This run uses the ASAP7 PDK with modified .lib files. The gates' delay, capacitance and power values were changed, so the results differ from those of the original ASAP7. The other PDK files (.lef, .gds, wire RC) are unchanged.

--- src/rtl/irq_bus_controller.sv ---
// Memory-mapped interrupt controller: latches rising edges on int_req as pending,
// raises INT for the lowest masked-in source, and is acknowledged / retired by CPU bus writes.
`timescale 1ns/1ps
module irq_bus_controller #(
  parameter int unsigned N_SRC     = 8,
  parameter logic [31:0] BASE_ADDR = 32'hFFFF_FF00
) (
  input  logic             clk,
  input  logic             reset,
  input  logic [N_SRC-1:0] int_req,
  input  logic [31:0]      addr_in,
  input  logic [31:0]      data_in,
  input  logic             mem_w,
  output logic [31:0]      data_out,
  output logic             INT
);

  typedef enum logic [1:0] {
    S_IDLE    = 2'd0,
    S_REQ     = 2'd1,
    S_SERVICE = 2'd2
  } state_e;

  localparam logic [1:0] R_PEND = 2'd0;
  localparam logic [1:0] R_MASK = 2'd1;
  localparam logic [1:0] R_VEC  = 2'd2;
  localparam logic [1:0] R_EOI  = 2'd3;

  logic [N_SRC-1:0] s1_q, s2_q, s3_q;
  logic [N_SRC-1:0] pending_q, pending_d;
  logic [N_SRC-1:0] mask_q, mask_d;
  logic [3:0]       cur_id_q, cur_id_d;
  state_e           state_q;
  logic             int_q;

  logic             sel;
  logic             wr_en;
  logic [1:0]       reg_sel;
  logic [N_SRC-1:0] edge_det;
  logic [N_SRC-1:0] active;
  logic [N_SRC-1:0] w1c_bits;
  logic [N_SRC-1:0] ack_clr;
  logic [3:0]       prio_id;
  logic             ack_take;
  logic             eoi_take;
  logic             unused_bus_bits;

  assign sel      = (addr_in[31:4] == BASE_ADDR[31:4]);
  assign wr_en    = sel && mem_w;
  assign reg_sel  = addr_in[3:2];
  assign edge_det = s2_q & ~s3_q;
  assign active   = pending_q & mask_q;

  // ACK is only honoured in REQ with something still requesting; otherwise cur_id may be stale.
  assign ack_take = wr_en && (reg_sel == R_VEC) && (state_q == S_REQ) && (|active);
  assign eoi_take = wr_en && (reg_sel == R_EOI) && (state_q == S_SERVICE);
  assign w1c_bits = (wr_en && (reg_sel == R_PEND)) ? data_in[N_SRC-1:0] : '0;
  assign ack_clr  = ack_take ? (N_SRC'(1) << cur_id_q) : '0;

  assign unused_bus_bits = ^{addr_in[1:0], data_in};

  always_comb begin
    prio_id = 4'd0;
    for (int i = N_SRC - 1; i >= 0; i--) begin
      if (active[i]) prio_id = 4'(i);
    end
  end

  // New edges beat any clear arriving in the same cycle.
  always_comb begin
    pending_d = (pending_q & ~w1c_bits & ~ack_clr) | edge_det;
    mask_d    = (wr_en && (reg_sel == R_MASK)) ? data_in[N_SRC-1:0] : mask_q;
    cur_id_d  = cur_id_q;
    if (state_q == S_IDLE || (state_q == S_REQ && !ack_take)) begin
      cur_id_d = prio_id;
    end
  end

  always_ff @(posedge clk) begin
    if (reset) begin
      s1_q      <= '0;
      s2_q      <= '0;
      s3_q      <= '0;
      pending_q <= '0;
      mask_q    <= '0;
      cur_id_q  <= 4'd0;
    end else begin
      s1_q      <= int_req;
      s2_q      <= s1_q;
      s3_q      <= s2_q;
      pending_q <= pending_d;
      mask_q    <= mask_d;
      cur_id_q  <= cur_id_d;
    end
  end

  always_ff @(posedge clk) begin
    if (reset) begin
      state_q <= S_IDLE;
      int_q   <= 1'b0;
    end else begin
      case (state_q)
        S_IDLE: begin
          if (|active) begin
            state_q <= S_REQ;
            int_q   <= 1'b1;
          end else begin
            int_q   <= 1'b0;
          end
        end
        S_REQ: begin
          if (active == '0) begin
            state_q <= S_IDLE;
            int_q   <= 1'b0;
          end else if (ack_take) begin
            state_q <= S_SERVICE;
            int_q   <= 1'b0;
          end else begin
            int_q   <= 1'b1;
          end
        end
        S_SERVICE: begin
          int_q <= 1'b0;
          if (eoi_take) state_q <= S_IDLE;
        end
        default: begin
          state_q <= S_IDLE;
          int_q   <= 1'b0;
        end
      endcase
    end
  end

  always_comb begin
    data_out = 32'h0;
    if (sel) begin
      case (reg_sel)
        R_PEND:  data_out = {{(32-N_SRC){1'b0}}, pending_q};
        R_MASK:  data_out = {{(32-N_SRC){1'b0}}, mask_q};
        R_VEC:   data_out = {(state_q == S_SERVICE), (state_q == S_REQ), 26'b0, cur_id_q};
        default: data_out = 32'h0;
      endcase
    end
  end

  assign INT = int_q;

endmodule

--- config.mk ---
export PLATFORM = asap7
export DESIGN_NAME = irq_bus_controller
export DESIGN_NICKNAME = d
export VERILOG_FILES = /design/src/rtl/irq_bus_controller.sv
export SDC_FILE = /design/constraint.sdc
export NUM_CORES = 1
export LEC_CHECK = 0
export CAP_MARGIN = 20
export CORE_MARGIN = 2.5
export CORE_UTILIZATION = 48
export CORNER = WC
export CTS_BUF_LIST = BUFx8_ASAP7_75t_R
export CTS_CLUSTER_DIAMETER = 30
export CTS_CLUSTER_SIZE = 12
export DETAILED_ROUTE_END_ITERATION = 12
export DONT_BUFFER_PORTS = 1
export PLACE_DENSITY = 0.65
export SLEW_MARGIN = 20
export SYNTH_ARGS = -nofsm -noshare
export SYNTH_HDL_FRONTEND = slang
export SYNTH_SLANG_ARGS = --single-unit
export WC_NLDM_LIB_FILES = /design/modified/asap7sc7p5t_AO_RVT_SS_nldm_211120.lib /design/modified/asap7sc7p5t_INVBUF_RVT_SS_nldm_220122.lib /design/modified/asap7sc7p5t_OA_RVT_SS_nldm_211120.lib /design/modified/asap7sc7p5t_SIMPLE_RVT_SS_nldm_211120.lib /design/modified/asap7sc7p5t_SEQ_RVT_SS_nldm_220123.lib
--- constraint.sdc ---
# times in ps, capacitances in fF
create_clock -name clk -period 450 [get_ports clk]
set_input_delay 0 -clock clk [delete_from_list [all_inputs] [get_ports clk]]
set_output_delay 0 -clock clk [all_outputs]
set_load 5 [all_outputs]
--- asap7_excerpts/config.mk ---
# From asap7/config.mk (excerpt)
# The design's config.mk overrides what is set with ?=.
export DONT_USE_CELLS          = *x1p*_ASAP7* *xp*_ASAP7*
export DONT_USE_CELLS          += SDF* ICG*
export IO_PLACER_H             ?= M4
export IO_PLACER_V             ?= M5
export PLACE_DENSITY ?= 0.60
export MIN_ROUTING_LAYER       ?= M2
export MIN_CLK_ROUTING_LAYER   ?= M4
export MAX_ROUTING_LAYER       ?= M7
--- asap7_excerpts/tech.lef ---
# From asap7/lef/asap7_tech_1x_201209.lef (excerpt)
LAYER M1
  TYPE ROUTING ;
  DIRECTION VERTICAL ;
  PITCH 0.036 ;
  WIDTH 0.018 ;
END M1
LAYER M2
  TYPE ROUTING ;
  DIRECTION HORIZONTAL ;
  WIDTH 0.018 ;
  PITCH 0.045 0.036 ;
END M2
LAYER M3
  TYPE ROUTING ;
  DIRECTION VERTICAL ;
  PITCH 0.036 ;
  WIDTH 0.018 ;
END M3
LAYER M4
  TYPE ROUTING ;
  DIRECTION HORIZONTAL ;
  PITCH 0.048 ;
  WIDTH 0.024 ;
END M4
LAYER M5
  TYPE ROUTING ;
  DIRECTION VERTICAL ;
  PITCH 0.048 ;
  WIDTH 0.024 ;
END M5
LAYER M6
  TYPE ROUTING ;
  DIRECTION HORIZONTAL ;
  PITCH 0.064 ;
  WIDTH 0.032 ;
END M6
LAYER M7
  TYPE ROUTING ;
  DIRECTION VERTICAL ;
  PITCH 0.064 ;
  WIDTH 0.032 ;
  TYPE ROUTING ;
  DIRECTION VERTICAL ;
END M7
# From asap7/lef/asap7sc7p5t_28_R_1x_220121a.lef (excerpt)
SITE asap7sc7p5t
  CLASS CORE ;
  SIZE 0.054 BY 0.270 ;
END asap7sc7p5t
--- asap7_excerpts/setRC.tcl ---
# From asap7/setRC.tcl (excerpt)
# Resistance in kohm and capacitance in fF, per um of wire. Final timing uses extracted values instead.
set_layer_rc -layer M2 -resistance 4.62311E-02 -capacitance 1.84542E-01
set_layer_rc -layer M3 -resistance 3.63251E-02 -capacitance 1.53955E-01
set_layer_rc -layer M4 -resistance 2.03083E-02 -capacitance 1.89434E-01
set_layer_rc -layer M5 -resistance 1.93005E-02 -capacitance 1.71593E-01
set_layer_rc -layer M6 -resistance 1.18619E-02 -capacitance 1.76146E-01
set_layer_rc -layer M7 -resistance 1.25311E-02 -capacitance 1.47030E-01
set_wire_rc -signal -resistance 3.23151E-02 -capacitance 1.73323E-01
set_wire_rc -clock -resistance 5.13971E-02 -capacitance 1.44549E-01
--- asap7_excerpts/modified/cells.lib ---
/* Modified .lib (not the original ASAP7 values) */
/* Excerpt of the modified library that the flow read. Cells: for some kinds of gate, the type with
   the most total area after synthesis of the first run. It also covers part of the worst setup path
   after synthesis of the first run. Some of that path's arcs have their delay table, with only the
   index points near the path's slews and loads. Of an arc's conditions, only those that set its
   delay on the path are kept. Further tables are examples, with their first few index points only.
   All files have the units and conditions of the first. Everything else is left out. */
/* /design/modified/asap7sc7p5t_AO_RVT_SS_nldm_211120.lib (modified) */
library (asap7sc7p5t_AO_RVT_SS_nldm_211120) {
  delay_model : table_lookup;
  capacitive_load_unit (1,ff);
  leakage_power_unit : "1pW";
  time_unit : "1ps";
  voltage_unit : "1V";
  input_threshold_pct_fall : 50;
  input_threshold_pct_rise : 50;
  nom_voltage : 0.63;
  output_threshold_pct_fall : 50;
  output_threshold_pct_rise : 50;
  slew_lower_threshold_pct_fall : 10;
  slew_lower_threshold_pct_rise : 10;
  slew_upper_threshold_pct_fall : 90;
  slew_upper_threshold_pct_rise : 90;
  lu_table_template (delay_template_7x7_x1) {
    variable_1 : input_net_transition;
    variable_2 : total_output_net_capacitance;
  }
  cell (AO21x1_ASAP7_75t_R) {
    area : 0.08748;
    pin (Y) {
      direction : output;
      function : "(A1 * A2) + (B)";
      timing () {
        related_pin : "B";
        timing_sense : positive_unate;
        timing_type : combinational;
        when : "(!A1 * A2)";
        cell_rise (delay_template_7x7_x1) {
          index_1 ("20, 40");
          index_2 ("0.72, 1.44");
          values ( \
            "17.5025, 20.9488", \
            "21.4738, 24.9689" \
          );
        }
      }
    }
    pin (A1) {
      direction : input;
      capacitance : 0.607117;
      rise_capacitance : 0.607117;
      fall_capacitance : 0.598331;
    }
    pin (A2) {
      direction : input;
      capacitance : 0.623337;
      rise_capacitance : 0.623057;
      fall_capacitance : 0.623337;
    }
    pin (B) {
      direction : input;
      capacitance : 0.624386;
      rise_capacitance : 0.619902;
      fall_capacitance : 0.624386;
    }
  }
  cell (AOI211x1_ASAP7_75t_R) {
    area : 0.17496;
    leakage_power () {
      value : 1812.61;
    }
    pin (Y) {
      direction : output;
      function : "(!A1 * !B * !C) + (!A2 * !B * !C)";
    }
    pin (A1) {
      direction : input;
      capacitance : 0.897663;
      rise_capacitance : 0.894598;
      fall_capacitance : 0.897663;
    }
    pin (A2) {
      direction : input;
      capacitance : 0.994577;
      rise_capacitance : 0.983366;
      fall_capacitance : 0.994577;
    }
    pin (B) {
      direction : input;
      capacitance : 0.967737;
      rise_capacitance : 0.957431;
      fall_capacitance : 0.967737;
    }
    pin (C) {
      direction : input;
      capacitance : 1.0672;
      rise_capacitance : 1.0672;
      fall_capacitance : 1.06384;
    }
  }
}
/* /design/modified/asap7sc7p5t_INVBUF_RVT_SS_nldm_220122.lib (modified) */
library (asap7sc7p5t_INVBUF_RVT_SS_nldm_211120) {
  lu_table_template (delay_template_7x7_x1) {
    variable_1 : input_net_transition;
    variable_2 : total_output_net_capacitance;
  }
  power_lut_template (power_template_7x7_x1) {
    variable_1 : input_transition_time;
    variable_2 : total_output_net_capacitance;
  }
  cell (BUFx2_ASAP7_75t_R) {
    area : 0.0729;
    leakage_power () {
      value : 4224.42;
    }
    pin (Y) {
      direction : output;
      function : "A";
      timing () {
        related_pin : "A";
        timing_sense : positive_unate;
        timing_type : combinational;
        cell_rise (delay_template_7x7_x1) {
          index_1 ("5, 10");
          index_2 ("1.44, 2.88, 5.76");
          values ( \
            "21.2342, 25.8432, 34.2479", \
            "22.8847, 27.5143, 35.8325" \
          );
        }
      }
      internal_power () {
        related_pin : "A";
        rise_power (power_template_7x7_x1) {
          index_1 ("5, 10");
          index_2 ("1.44, 2.88, 5.76");
          values ( \
            "0.135565, 0.141739, 0.146571", \
            "0.133691, 0.139658, 0.144542" \
          );
        }
      }
    }
    pin (A) {
      direction : input;
      capacitance : 0.61793;
      rise_capacitance : 0.61793;
      fall_capacitance : 0.617777;
    }
  }
  cell (INVx1_ASAP7_75t_R) {
    area : 0.04374;
    leakage_power () {
      value : 1329.46;
    }
    pin (Y) {
      direction : output;
      function : "!A";
      timing () {
        related_pin : "A";
        timing_sense : negative_unate;
        timing_type : combinational;
        cell_rise (delay_template_7x7_x1) {
          index_1 ("5, 10, 20");
          index_2 ("0.72, 1.44");
          values ( \
            "7.15394, 10.5288", \
            "8.42796, 11.8261", \
            "10.9512, 14.4207" \
          );
        }
      }
    }
    pin (A) {
      direction : input;
      capacitance : 0.607704;
      rise_capacitance : 0.607704;
      fall_capacitance : 0.607018;
    }
  }
}
/* /design/modified/asap7sc7p5t_OA_RVT_SS_nldm_211120.lib (modified) */
library (asap7sc7p5t_OA_RVT_SS_nldm_211120) {
  lu_table_template (delay_template_7x7_x1) {
    variable_1 : input_net_transition;
    variable_2 : total_output_net_capacitance;
  }
  cell (OA211x2_ASAP7_75t_R) {
    area : 0.11664;
    leakage_power () {
      value : 3344.63;
    }
    pin (Y) {
      direction : output;
      function : "(A1 * B * C) + (A2 * B * C)";
    }
    pin (A1) {
      direction : input;
      capacitance : 0.452518;
      rise_capacitance : 0.450054;
      fall_capacitance : 0.452518;
    }
    pin (A2) {
      direction : input;
      capacitance : 0.481403;
      rise_capacitance : 0.481403;
      fall_capacitance : 0.480953;
    }
    pin (B) {
      direction : input;
      capacitance : 0.364942;
      rise_capacitance : 0.364942;
      fall_capacitance : 0.359935;
    }
    pin (C) {
      direction : input;
      capacitance : 0.375156;
      rise_capacitance : 0.375156;
      fall_capacitance : 0.368269;
    }
  }
  cell (OAI22x1_ASAP7_75t_R) {
    area : 0.1458;
    pin (Y) {
      direction : output;
      function : "(!A1 * !A2) + (!B1 * !B2)";
      timing () {
        related_pin : "A2";
        timing_sense : negative_unate;
        timing_type : combinational;
        when : "(!A1 * B1 * !B2)";
        cell_fall (delay_template_7x7_x1) {
          index_1 ("40, 80, 160");
          index_2 ("1.44, 2.88");
          values ( \
            "22.9975, 29.2901", \
            "30.4395, 38.7255", \
            "40.1586, 51.5277" \
          );
        }
      }
    }
    pin (A1) {
      direction : input;
      capacitance : 0.986373;
      rise_capacitance : 0.978498;
      fall_capacitance : 0.986373;
    }
    pin (A2) {
      direction : input;
      capacitance : 1.12479;
      rise_capacitance : 1.12479;
      fall_capacitance : 1.12278;
    }
    pin (B1) {
      direction : input;
      capacitance : 0.900174;
      rise_capacitance : 0.900174;
      fall_capacitance : 0.897666;
    }
    pin (B2) {
      direction : input;
      capacitance : 1.03847;
      rise_capacitance : 1.03847;
      fall_capacitance : 1.02743;
    }
  }
}
/* /design/modified/asap7sc7p5t_SIMPLE_RVT_SS_nldm_211120.lib (modified) */
library (asap7sc7p5t_SIMPLE_RVT_SS_nldm_211120) {
  lu_table_template (delay_template_7x7_x1) {
    variable_1 : input_net_transition;
    variable_2 : total_output_net_capacitance;
  }
  power_lut_template (power_template_7x7_x1) {
    variable_1 : input_transition_time;
    variable_2 : total_output_net_capacitance;
  }
  cell (AND4x1_ASAP7_75t_R) {
    area : 0.10206;
    leakage_power () {
      value : 2476.29;
    }
    pin (Y) {
      direction : output;
      function : "(A * B * C * D)";
      timing () {
        related_pin : "D";
        timing_sense : positive_unate;
        timing_type : combinational;
        cell_fall (delay_template_7x7_x1) {
          index_1 ("20, 40");
          index_2 ("0.72, 1.44");
          values ( \
            "32.8256, 37.5415", \
            "40.4832, 45.2354" \
          );
        }
      }
    }
    pin (A) {
      direction : input;
      capacitance : 0.525408;
      rise_capacitance : 0.524783;
      fall_capacitance : 0.525408;
    }
    pin (B) {
      direction : input;
      capacitance : 0.485394;
      rise_capacitance : 0.485394;
      fall_capacitance : 0.477025;
    }
    pin (C) {
      direction : input;
      capacitance : 0.481944;
      rise_capacitance : 0.481944;
      fall_capacitance : 0.47212;
    }
    pin (D) {
      direction : input;
      capacitance : 0.500157;
      rise_capacitance : 0.500157;
      fall_capacitance : 0.489062;
    }
  }
  cell (NAND2x1_ASAP7_75t_R) {
    area : 0.08748;
    leakage_power () {
      value : 1203.48;
    }
    pin (Y) {
      direction : output;
      function : "(!A) + (!B)";
    }
    pin (A) {
      direction : input;
      capacitance : 0.924899;
      rise_capacitance : 0.924899;
      fall_capacitance : 0.89242;
    }
    pin (B) {
      direction : input;
      capacitance : 0.924444;
      rise_capacitance : 0.924352;
      fall_capacitance : 0.924444;
    }
  }
  cell (NAND3x1_ASAP7_75t_R) {
    area : 0.16038;
    pin (Y) {
      direction : output;
      function : "(!A) + (!B) + (!C)";
      timing () {
        related_pin : "C";
        timing_sense : negative_unate;
        timing_type : combinational;
        cell_rise (delay_template_7x7_x1) {
          index_1 ("10, 20, 40");
          index_2 ("2.88, 5.76");
          values ( \
            "31.6155, 47.8045", \
            "34.5333, 50.7272", \
            "40.9781, 57.0034" \
          );
        }
      }
    }
    pin (A) {
      direction : input;
      capacitance : 1.2053;
      rise_capacitance : 1.2042;
      fall_capacitance : 1.2053;
    }
    pin (B) {
      direction : input;
      capacitance : 1.17111;
      rise_capacitance : 1.17111;
      fall_capacitance : 1.12726;
    }
    pin (C) {
      direction : input;
      capacitance : 1.11928;
      rise_capacitance : 1.11928;
      fall_capacitance : 1.06684;
    }
  }
  cell (NOR2x1_ASAP7_75t_R) {
    area : 0.08748;
    leakage_power () {
      value : 1568.93;
    }
    pin (Y) {
      direction : output;
      function : "(!A * !B)";
      timing () {
        related_pin : "A";
        timing_sense : negative_unate;
        timing_type : combinational;
        cell_rise (delay_template_7x7_x1) {
          index_1 ("5, 10, 20");
          index_2 ("0.72, 1.44, 2.88");
          values ( \
            "17.9887, 23.9873, 35.8536", \
            "20.0941, 26.1372, 38.0523", \
            "23.7388, 29.8271, 41.8147" \
          );
        }
      }
      internal_power () {
        related_pin : "B";
        rise_power (power_template_7x7_x1) {
          index_1 ("5, 10");
          index_2 ("0.72, 1.44");
          values ( \
            "0.19876, 0.201653", \
            "0.193431, 0.196901" \
          );
        }
      }
    }
    pin (A) {
      direction : input;
      capacitance : 1.08124;
      rise_capacitance : 1.05006;
      fall_capacitance : 1.08124;
    }
    pin (B) {
      direction : input;
      capacitance : 1.099;
      rise_capacitance : 1.099;
      fall_capacitance : 1.09702;
    }
  }
  cell (OR5x1_ASAP7_75t_R) {
    area : 0.11664;
    leakage_power () {
      value : 1964.16;
    }
    pin (Y) {
      direction : output;
      function : "(A) + (B) + (C) + (D) + (E)";
      timing () {
        related_pin : "D";
        timing_sense : positive_unate;
        timing_type : combinational;
        cell_fall (delay_template_7x7_x1) {
          index_1 ("10, 20, 40");
          index_2 ("1.44, 2.88");
          values ( \
            "53.6524, 61.3658", \
            "54.9976, 62.7182", \
            "57.2649, 64.9803" \
          );
        }
      }
    }
    pin (A) {
      direction : input;
      capacitance : 0.463736;
      rise_capacitance : 0.463736;
      fall_capacitance : 0.461737;
    }
    pin (B) {
      direction : input;
      capacitance : 0.417349;
      rise_capacitance : 0.411363;
      fall_capacitance : 0.417349;
    }
    pin (C) {
      direction : input;
      capacitance : 0.415866;
      rise_capacitance : 0.408073;
      fall_capacitance : 0.415866;
    }
    pin (D) {
      direction : input;
      capacitance : 0.417095;
      rise_capacitance : 0.407916;
      fall_capacitance : 0.417095;
    }
    pin (E) {
      direction : input;
      capacitance : 0.452803;
      rise_capacitance : 0.442674;
      fall_capacitance : 0.452803;
    }
  }
  cell (TIELOx1_ASAP7_75t_R) {
    area : 0.04374;
    leakage_power () {
      value : 3.8969;
    }
    pin (L) {
      direction : output;
      function : "0";
    }
  }
}
/* /design/modified/asap7sc7p5t_SEQ_RVT_SS_nldm_220123.lib (modified) */
library (asap7sc7p5t_SEQ_RVT_SS_nldm_220123) {
  lu_table_template (delay_template_7x7) {
    variable_1 : input_net_transition;
    variable_2 : total_output_net_capacitance;
  }
  power_lut_template (passive_power_template_7x1) {
    variable_1 : input_transition_time;
  }
  cell (DFFHQNx1_ASAP7_75t_R) {
    area : 0.2916;
    leakage_power () {
      value : 7461.33;
    }
    pin (QN) {
      direction : output;
      function : "IQN";
      timing () {
        related_pin : "CLK";
        timing_sense : non_unate;
        timing_type : rising_edge;
        cell_rise (delay_template_7x7) {
          index_1 ("5, 10");
          index_2 ("2.88, 5.76, 11.52");
          values ( \
            "78.3612, 96.939, 130.378", \
            "79.952, 98.5266, 131.968" \
          );
        }
      }
    }
    pin (CLK) {
      direction : input;
      capacitance : 0.513634;
      rise_capacitance : 0.513552;
      fall_capacitance : 0.513634;
      internal_power () {
        when : "(!D * !QN)";
        fall_power (passive_power_template_7x1) {
          index_1 ("5, 10");
          values ( \
            "0.780752, 0.777114" \
          );
        }
      }
    }
    pin (D) {
      direction : input;
      capacitance : 0.603435;
      rise_capacitance : 0.603435;
      fall_capacitance : 0.596456;
    }
    ff (IQN,IQNN) {
      clocked_on : "CLK";
      next_state : "!D";
    }
  }
}
(results with the modified .lib)
* Use of the excerpt's cells after synthesis of the first run
** Instances and area
- DFFHQNx1 :: count 46, area of all instances 13.414 um2
- BUFx2 :: count 35, area of all instances 2.552 um2
- NOR2x1 :: count 24, area of all instances 2.100 um2
- NAND2x1 :: count 21, area of all instances 1.837 um2
- OA211x2 :: count 14, area of all instances 1.633 um2
- NAND3x1 :: count 9, area of all instances 1.443 um2
- AOI211x1 :: count 8, area of all instances 1.400 um2
- AND4x1 :: count 9, area of all instances 0.919 um2
- INVx1 :: count 21, area of all instances 0.919 um2
- OAI22x1 :: count 3, area of all instances 0.437 um2
- OR5x1 :: count 3, area of all instances 0.350 um2
- AO21x1 :: count 3, area of all instances 0.262 um2
- TIELOx1 :: count 1, area of all instances 0.044 um2
- other types (17) :: count 59, area of all instances 6.955 um2
- all cells :: count 256, area of all instances 34.263 um2

* Slew, load and delay along the worst setup path after synthesis of the first run
Ideal clock, no wire load.
** Launch
- Path kind :: register to register
- Launch clock arrival :: 0.0 ps
** Arcs
- DFFHQNx1 :: pins CLK->QN, edges rise->rise, slew at the input 0.0 ps, fanout 5, load 4.72 fF, cell delay 88.6 ps, output arrival 88.6 ps
- OAI22x1 :: pins A2->Y, edges rise->fall, slew at the input 73.3 ps, fanout 3, load 2.30 fF, cell delay 33.9 ps, output arrival 122.5 ps
- OR5x1 :: pins D->Y, edges fall->fall, slew at the input 38.4 ps, fanout 5, load 2.34 fF, cell delay 61.9 ps, output arrival 184.5 ps
- AND4x1 :: pins D->Y, edges fall->fall, slew at the input 30.0 ps, fanout 1, load 1.07 fF, cell delay 38.9 ps, output arrival 223.4 ps
- NAND3x1 :: pins C->Y, edges fall->rise, slew at the input 18.9 ps, fanout 7, load 4.43 fF, cell delay 42.9 ps, output arrival 266.3 ps
- AND4x1 :: pins B->Y, edges rise->rise, slew at the input 75.9 ps, fanout 1, load 0.62 fF, cell delay 63.6 ps, output arrival 329.9 ps
- AO21x1 :: pins B->Y, edges rise->rise, slew at the input 26.5 ps, fanout 1, load 0.60 fF, cell delay 18.2 ps, output arrival 348.1 ps
** At the end point
- Arrival time :: 348.1 ps
- Data required time :: 425.6 ps
- Slack :: 77.5 ps

(results with the modified .lib)
==> metrics.txt, run 1 <==
DRC=0; num rows=30; remaining global-route overflow=0; final worst path period share=91.7%; pin count of the biggest net entering global routing=28; drt pass-1 iters=3; Multi-input gate area=16.3 um^2; post-synthesis sequential area ratio=39.1%; Syn Area/Cell=0.134 um^2; antenna-violating nets left=0; Final Hold Viols=0; min-delay worst type=primary input to register; Netlist Area Pre-Place=34.3 um^2; fillcell total=348; RSZ-0062 raised after global routing=no; global placer's final weighted congestion=0.555; Clk pin slew, worst setup/hold paths=25 ps; HPWL after DPL=556 um; CTS max path bufs=2; design area=38.9 um^2; Tot GR Track Use=4.76%; P per Cell Area=6740 nW/um^2; Leakage Power=828 nW; number of synthesized register bits=46; wl on M2=236 um; Post-CTS Hold Buffers=59; Top Metal Used=M5; Starting Density=50.5%; Switch Pwr=50.0 uW; CP max FO=5; Setup Buffers After CTS=0; CTS tree=built; Root Buffer=BUFx8; setup_tns=0 ps; drt total wl=720 um; worst vdd ir=2.15 mV; fin. max-slew vios=0; routed wl M3=324 um; post-CTS sizing=0; Skew-Pair Late Insertion Delay=62 ps; minimum clock period=413 ps; full die area=181 um^2; Tightest Pin Transition=212 ps; MaxCap Viol Count=0; cell taking the most area after synthesis=DFFHQNx1; fmax=2420 MHz; Comb pwr share=8.4%; FF/Latch Area=13.4 um^2; Req. time, crit path=508 ps; Worst Path Arrival=470 ps; Yosys cell types=30; Post-synth ARST share=0%; I/O Pins=108; Sw Share=19.1%; Reg power frac=65.8%; Mapped Cells=256; Layout area overhead=13.6%; share of the synthesized area in the top cell type=39.1%; Clock Skew=3.94 ps; normalized max-slew margin=33.6%; Worst setup EP type=register; synth warn=1; crit start category=register; ratio of cells with drive above 1 in the final layout=36.2%; PortBufs=0; first-pass GRT wire length=1100 um; Cell Int Power=212 uW; die height=13.4 um; H-tree levels=2; Setup-failing EPs final=0; Via-to-Cell Ratio=6.32; status=finished clean; routed len/inst=1.99 um; Post-DP Area=33.5 um^2; ys flop type=DFFHQNx1; DR vias=2283; CTS Buf Count=5; antenna cells=0; M4 WL=77 um; crit path kind=register to register; Net count, final=375; Die W=13.4 um; Clock Sinks=46; DRT iter0 DRCs=56; core area=67.8 um^2; number of global-route vias before repair=2130; clock share of power=25.9%; top post-synthesis cells by area=DFFHQNx1 39%, BUFx2 7.4%, NOR2x1 6.1%
cells in the mapped netlist (8+ instances only):
cell type  count
INVx1         21
AND2x2        10
AND3x1         8
AO22x2         8
OA211x2       14
NAND3x1        9
NAND2x1       21
AOI211x1       8
DFFHQNx1      46
AND4x1         9
BUFx2         35
NOR2x1        24
BUFx3          9
final timing paths:
path,from,end,slack (ps),cells after the start
worst max-delay path,mask_q[3],pending_q[3],37,7
worst min-delay path,mem_w,state_q[1],5,3
worst max register to register,mask_q[3],pending_q[3],37,7
worst min register to register,s1_q[2],s2_q[2],72,1
registers in the layout, indices dropped and copies added (netlist names):
register,flops
mask_q,8
pending_q,8
s1_q,8
s2_q,8
s3_q,8
cur_id_q,3
state_q,2
INT,1
power groups by stage:
stage,sequential [mW],combinational (mW),clock (mW)
finish,0.173,0.0220,0.0679
global route,0.173,0.0233,0.0716
CTS,0.173,0.0216,0.0684
detailed placement,0.178,0.0131,0
global placement,0.178,0.0130,0
floorplan,0.178,0.0172,0
critical path, cell delays in order, from the launching register on:
cell and delay (ps):
DFFHQNx1 92, OAI22x1 40, OR5x1 44, AND3x1 50, AND5x1 105, NAND3x1 23
AO22x2 30, BUFx2 24
layout make-up:
class	count	area share (%)
repair buffers	62	11.6
clock buffers	5	2.25
inverters	21	2.36
tie cells	22	2.47
multi-input cells	142	41.8
clock inverters	3	0.599
well taps	60	4.49
flip-flops and latches	46	34.5
per-stage QoR:
stage	util, %	power [mW]	setup WS (ps)	cells	hold WS [ps]
finish	57.4	0.262	37.5	361	5.33
CTS	57.4	0.263	38.3	361	4.00
global placement	49.4	0.191	41.5	294	2.88
detailed placement	49.4	0.191	40.7	294	3.43
floorplan	-	0.195	77.5	277	15.2
global route	57.4	0.267	22.0	361	4.94
layer usage:
metal  vias up  global-route usage (%)
M1         923                       -
M2        1155                    9.10
M3         146                    9.11
M4          59                    2.42
M5           0                    2.71
M6           0                       0
M7           -                       0
logic make-up after synthesis:
| logic type | synth area share, % |
|---|---|
| compound gates | 17.9 |
| flops | 39.1 |
| other cells | 0.128 |
| simple gates | 29.6 |
| buf+inv | 13.3 |
layout by cell type, fill, tap and decap left out:
cell	Yosys	routed
OA22x2	1	1
NAND3x1	9	9
BUFx2	35	62
INVx1	21	22
AO22x2	8	8
OR4x1	2	2
AND2x4	1	1
DFFHQNx1	46	46
AND2x2	10	10
BUFx8	0	5
OA21x2	2	2
AND3x1	8	8
OR3x1	2	2
INVx4	0	1
AO32x1	3	3
OA211x2	14	14
AND4x1	9	9
INVx5	0	1
NAND2x1	21	21
AO21x1	3	3
OAI22x1	3	3
AOI211x1	8	8
TIELOx1	1	22
OR5x1	3	3
OA222x2	1	1
AOI21x1	2	2
AND5x1	3	3
AND5x2	3	3
NOR3x1	1	1
NOR2x1	24	24
OAI21x1	1	1
No activity file was read; power rests on OpenSTA's default activity.
==> inputs of run 2 (changes only) <==
Settings changed: CORE_UTILIZATION 48 to 55, PLACE_DENSITY 0.65 to 0.73.
(results with the modified .lib)
==> metrics.txt, run 2 (same netlist as run 1, synthesis figures left out) <==
status=finished clean (unchanged); setup_tns=0 ps (unchanged); crit path kind=register to register (unchanged); full die area=166 um^2 (was 181 um^2); Switch Pwr=49.4 uW (was 50.0 uW); Tot GR Track Use=5.08% (was 4.76%); CTS tree=built (unchanged); routed len/inst=1.99 um (about the same); DR vias=2278 (was 2283); Setup Buffers After CTS=0 (unchanged); worst vdd ir=1.96 mV (was 2.15 mV); MaxCap Viol Count=0 (unchanged); die height=12.9 um (was 13.4 um); DRC=0 (unchanged); Starting Density=57.9% (was 50.5%); fmax=2410 MHz (was 2420 MHz); R2R Setup Slk=35 ps (was 37 ps); CTS Buf Count=5 (unchanged); drt pass-1 iters=4 (was 3); Comb pwr share=8.4% (about the same); minimum clock period=415 ps (was 413 ps); Net count, final=375 (unchanged); Via-to-Cell Ratio=6.38 (was 6.32); worst r2r src=mask_q[5] (was mask_q[3]); Skew-Pair Late Insertion Delay=61 ps (was 62 ps); hold_sp=mem_w (unchanged); Worst Path Arrival=472 ps (was 470 ps); post-CTS sizing=0 (unchanged); global placer's final weighted congestion=0.581 (was 0.555); CP Launch Point=mask_q[5] (was mask_q[3]); antenna-violating nets left=0 (unchanged); Worst setup EP type=register (unchanged); num rows=28 (was 30); Cells after DPL=290 (was 294); final worst path period share=92.1% (was 91.7%); Layout area overhead=13.2% (was 13.6%); DRT iter0 DRCs=60 (was 56); total power=262 uW (about the same); Reg power frac=66.0% (was 65.8%); Clock Sinks=46 (unchanged); first-pass GRT wire length=1080 um (was 1100 um); Setup-failing EPs final=0 (unchanged); Req. time, crit path=507 ps (was 508 ps); min-delay worst type=primary input to register (unchanged); CTS max path bufs=2 (unchanged); CP max FO=5 (unchanged); Leakage Power=827 nW (was 828 nW); Root Buffer=BUFx8 (unchanged); crit start category=register (unchanged); Cell Int Power=211 uW (was 212 uW); Final Hold Viols=0 (unchanged); normalized max-slew margin=33.0% (was 33.6%); drt total wl=709 um (was 720 um); fin. max-slew vios=0 (unchanged); P per Cell Area=6740 nW/um^2 (about the same); HPWL after DPL=553 um (was 556 um); pin count of the biggest net entering global routing=28 (unchanged); Final Non-Filler Cells=357 (was 361); ratio of cells with drive above 1 in the final layout=36.2% (unchanged); H-tree levels=2 (unchanged); core area=59.2 um^2 (was 67.8 um^2); clock share of power=25.6% (was 25.9%); remaining global-route overflow=0 (unchanged); Die W=12.9 um (was 13.4 um); fillcell total=312 (was 348); I/O Pins=108 (unchanged); Sw Share=18.9% (was 19.1%); RSZ-0062 raised after global routing=no (unchanged); most frequent cells in the layout=62 x BUFx2, 46 x DFFHQNx1, 24 x NOR2x1 (unchanged); commonest non-fill, non-tap cell in the layout=BUFx2 (unchanged); number of global-route vias before repair=2197 (was 2130); Tightest Pin Transition=214 ps (was 212 ps); Clock Skew=3.35 ps (was 3.94 ps); Clk pin slew, worst setup/hold paths=24 ps (was 25 ps); antenna cells=0 (unchanged); PortBufs=0 (unchanged)
==> run 2: worst max-delay path, stage by stage (launching register included) <==
cell,delay (ps)
DFFHQNx1,87
NOR2x1,48
OR5x1,42
AND3x1,51
AND5x1,104
NAND3x1,23
AO22x2,30
BUFx2,24
==> run 2: metrics by stage <==
| step | util [%] | hold slack, ps | cell area, um^2 | worst slack (ps) |
|---|---|---|---|---|
| floorplan | - | 15.2 | 35.2 | 77.5 |
| global placement | 56.4 | 2.76 | 33.4 | 48.6 |
| detailed placement | 56.4 | 3.43 | 33.4 | 47.2 |
| CTS | 65.5 | 3.42 | 38.8 | 37.7 |
| global route | 65.5 | 4.32 | 38.8 | 22.6 |
| finish | 65.5 | 5.72 | 38.8 | 35.5 |
==> run 2: final timing paths <==
path	endpoint	cells after the start
hold reg to reg	s2_q[1]	1
setup reg to reg	pending_q[2]	7
hold / removal	state_q[1]	3
setup / recovery	pending_q[2]	7
==> run 2: metal layers <==
layer	global-route usage, %	wire [um]	up-vias
M3	10.0	316	164
M2	8.67	218	1122
M7	0	0	-
M5	3.12	81	0
M1	-	-	923
M4	3.11	92	69
M6	0	0	0
==> run 2: layout make-up <==
class,count,area [um^2],share of cell area [%]
clock buffer,5,0.875,2.25
clock inverter,3,0.219,0.564
inverter,21,0.919,2.37
multi-input combinational,142,16.3,41.9
sequential,46,13.4,34.6
tap,56,1.63,4.21
tie,22,0.962,2.48
timing repair buffer,62,4.52,11.6
==> run 2: power groups by stage <==
stage,logic (mW),registers (mW),clock network [mW]
3_5_place_dp,0.0131,0.178,0
2_1_floorplan,0.0172,0.178,0
5_1_grt,0.0232,0.173,0.0710
4_1_cts,0.0216,0.173,0.0679
3_3_place_gp,0.0130,0.178,0
6_report,0.0220,0.173,0.0670
==> run 2: what timing repair did <==
| action | 4_1_cts | 5_1_grt |
|---|---|---|
| endpoints found under the setup margin | 0 | 0 |
| hold buffers | 59 | 0 |
| endpoints found under the hold margin | 43 | 0 |
==> inputs of run 3 (changes only) <==
Settings changed: CORE_ASPECT_RATIO set to 1.5.
(results with the modified .lib)
==> metrics.txt, run 3 (same netlist as run 1, synthesis figures left out) <==
Tot GR Track Use=5.04% (was 5.08%); most frequent cells in the layout=62 x BUFx2, 46 x DFFHQNx1, 24 x NOR2x1 (unchanged); routed len/inst=1.92 um (was 1.99 um); clock share of power=26.4% (was 25.6%); I/O Pins=108 (unchanged); Post-DP Area=33.8 um^2 (was 33.4 um^2); num rows=35 (was 28); crit path kind=register to register (unchanged); fin. max-slew vios=0 (unchanged); Root Buffer=BUFx8 (unchanged); global placer's final weighted congestion=0.513 (was 0.581); min-delay worst type=primary input to register (unchanged); remaining global-route overflow=0 (unchanged); die height=14.7 um (was 12.9 um); CP max FO=5 (unchanged); commonest non-fill, non-tap cell in the layout=BUFx2 (unchanged); M4 WL=71 um (was 92 um); core area=60.2 um^2 (was 59.2 um^2); Sw Share=19.3% (was 18.9%); Starting Density=56.9% (was 57.9%); Reg power frac=65.3% (was 66.0%); Worst setup EP type=register (unchanged); Net count, final=375 (unchanged); Worst Path Arrival=477 ps (was 472 ps); Req. time, crit path=508 ps (was 507 ps); Clock Skew=3.34 ps (was 3.35 ps); H-tree levels=2 (unchanged); Tightest Pin Transition=214 ps (about the same); Post-CTS Hold Buffers=59 (unchanged); Final Hold Viols=0 (unchanged); design area=39.3 um^2 (was 38.8 um^2); ratio of cells with drive above 1 in the final layout=36.5% (was 36.2%); crit start category=register (unchanged); R2R Setup Slk=30 ps (was 35 ps); fmax=2380 MHz (was 2410 MHz); PortBufs=0 (unchanged); antenna cells=0 (unchanged); hold_ws=3.39 ps (was 5.72 ps); Worst R2R Path Depth=7 (unchanged); DRT iter0 DRCs=55 (was 60); Hold Path Sink=state_q[1] (unchanged); number of global-route vias before repair=2253 (was 2197); PnR worst setup slack=30.5 ps (was 35.5 ps); Via-to-Cell Ratio=6.02 (was 6.38); Leakage Power=830 nW (was 827 nW); hold_sp=mem_w (unchanged); DR vias=2233 (was 2278); Switch Pwr=51.1 uW (was 49.4 uW); reg-to-reg critical path endpoint=pending_q[1] (was pending_q[2]); pin count of the biggest net entering global routing=28 (unchanged); Final Non-Filler Cells=371 (was 357); final worst path period share=93.2% (was 92.1%); worst r2r src=mask_q[5] (unchanged); HPWL after DPL=556 um (was 553 um); Layout area overhead=14.6% (was 13.2%); Cell Int Power=212 uW (was 211 uW); Setup-failing EPs final=0 (unchanged); setup_tns=0 ps (unchanged); full die area=168 um^2 (was 166 um^2); normalized max-slew margin=33.0% (about the same); Setup Buffers After CTS=0 (unchanged); first-pass GRT wire length=1100 um (was 1080 um); Comb pwr share=8.3% (was 8.4%); Cells after DPL=304 (was 290); CTS Buf Count=5 (unchanged); MaxCap Viol Count=0 (unchanged); DRC=0 (unchanged); status=finished clean (unchanged); routed wl M3=338 um (was 316 um); CTS tree=built (unchanged); minimum clock period=420 ps (was 415 ps); P per Cell Area=6730 nW/um^2 (was 6740 nW/um^2); drt total wl=712 um (was 709 um); hold depth=3 (unchanged); post-CTS sizing=0 (unchanged); Place WS=55.8 ps (was 47.2 ps); Clk pin slew, worst setup/hold paths=24 ps (about the same); CTS max path bufs=2 (unchanged); Die W=11.4 um (was 12.9 um); wl on M2=221 um (was 218 um); drt pass-1 iters=2 (was 4); worst vdd ir=2.39 mV (was 1.96 mV); Skew-Pair Late Insertion Delay=61 ps (about the same); Clock Sinks=46 (unchanged); RSZ-0062 raised after global routing=no (unchanged); antenna-violating nets left=0 (unchanged)
[run 3: changes by cell type in the layout (fill, tap and decap cells not counted)]
cell,previous run,this run
INVx1,22,21
INVx5,1,2
[run 3: routing by layer]
metal / vias to the layer above / global-route usage, % / part of all wire, %
M4: 61 / 2.92 / 10
M1: 923 / - / -
M5: 0 / 3.04 / 11
M6: 0 / 0 / 0
M7: - / 0 / 0
M3: 134 / 10.9 / 47
M2: 1115 / 7.85 / 31
[run 3: area by class of cell]
type                            count  area [um^2]
Fill cell                         311         21.0
Multi-Input combinational cell    142         16.3
Sequential cell                    46         13.4
Timing Repair Buffer               62         4.52
Tap cell                           70         2.04
Tie cell                           22        0.962
Inverter                           21        0.919
Clock buffer                        5        0.875
Clock inverter                      3        0.277
[run 3: stage by stage]
step	utilization, %	power, mW
6_report	65.2	0.264
5_1_grt	65.2	0.269
4_1_cts	65.2	0.265
3_5_place_dp	56.2	0.191
3_3_place_gp	56.2	0.191
2_1_floorplan	-	0.195
[run 3: how the worst max path moves through the flow]
stage / from / endpoint / slack [ps] / cells past startpoint
6_report: mask_q[5] / pending_q[1] / 30 / 7
5_1_grt: mask_q[4] / pending_q[1] / 16 / 7
4_1_cts: mask_q[5] / pending_q[1] / 33 / 7
3_5_place_dp: mask_q[4] / cur_id_q[0] / 56 / 6
3_3_place_gp: mask_q[4] / cur_id_q[1] / 55 / 6
2_1_floorplan: pending_q[2] / cur_id_q[1] / 77 / 6
[run 3: power groups by stage]
stage	Combinational, mW	Sequential, mW	Clock, mW
after floorplan	0.0172	0.178	0
after global placement	0.0130	0.178	0
after detailed placement	0.0131	0.178	0
after CTS	0.0216	0.173	0.0706
after global routing	0.0232	0.173	0.0734
final	0.0220	0.173	0.0697
[run 3: critical path: stages (launching register included)]
cell,delay [ps]
DFFHQNx1,87
NOR2x1,51
OR5x1,42
AND3x1,50
AND5x1,107
NAND3x1,23
AO22x2,30
BUFx2,24
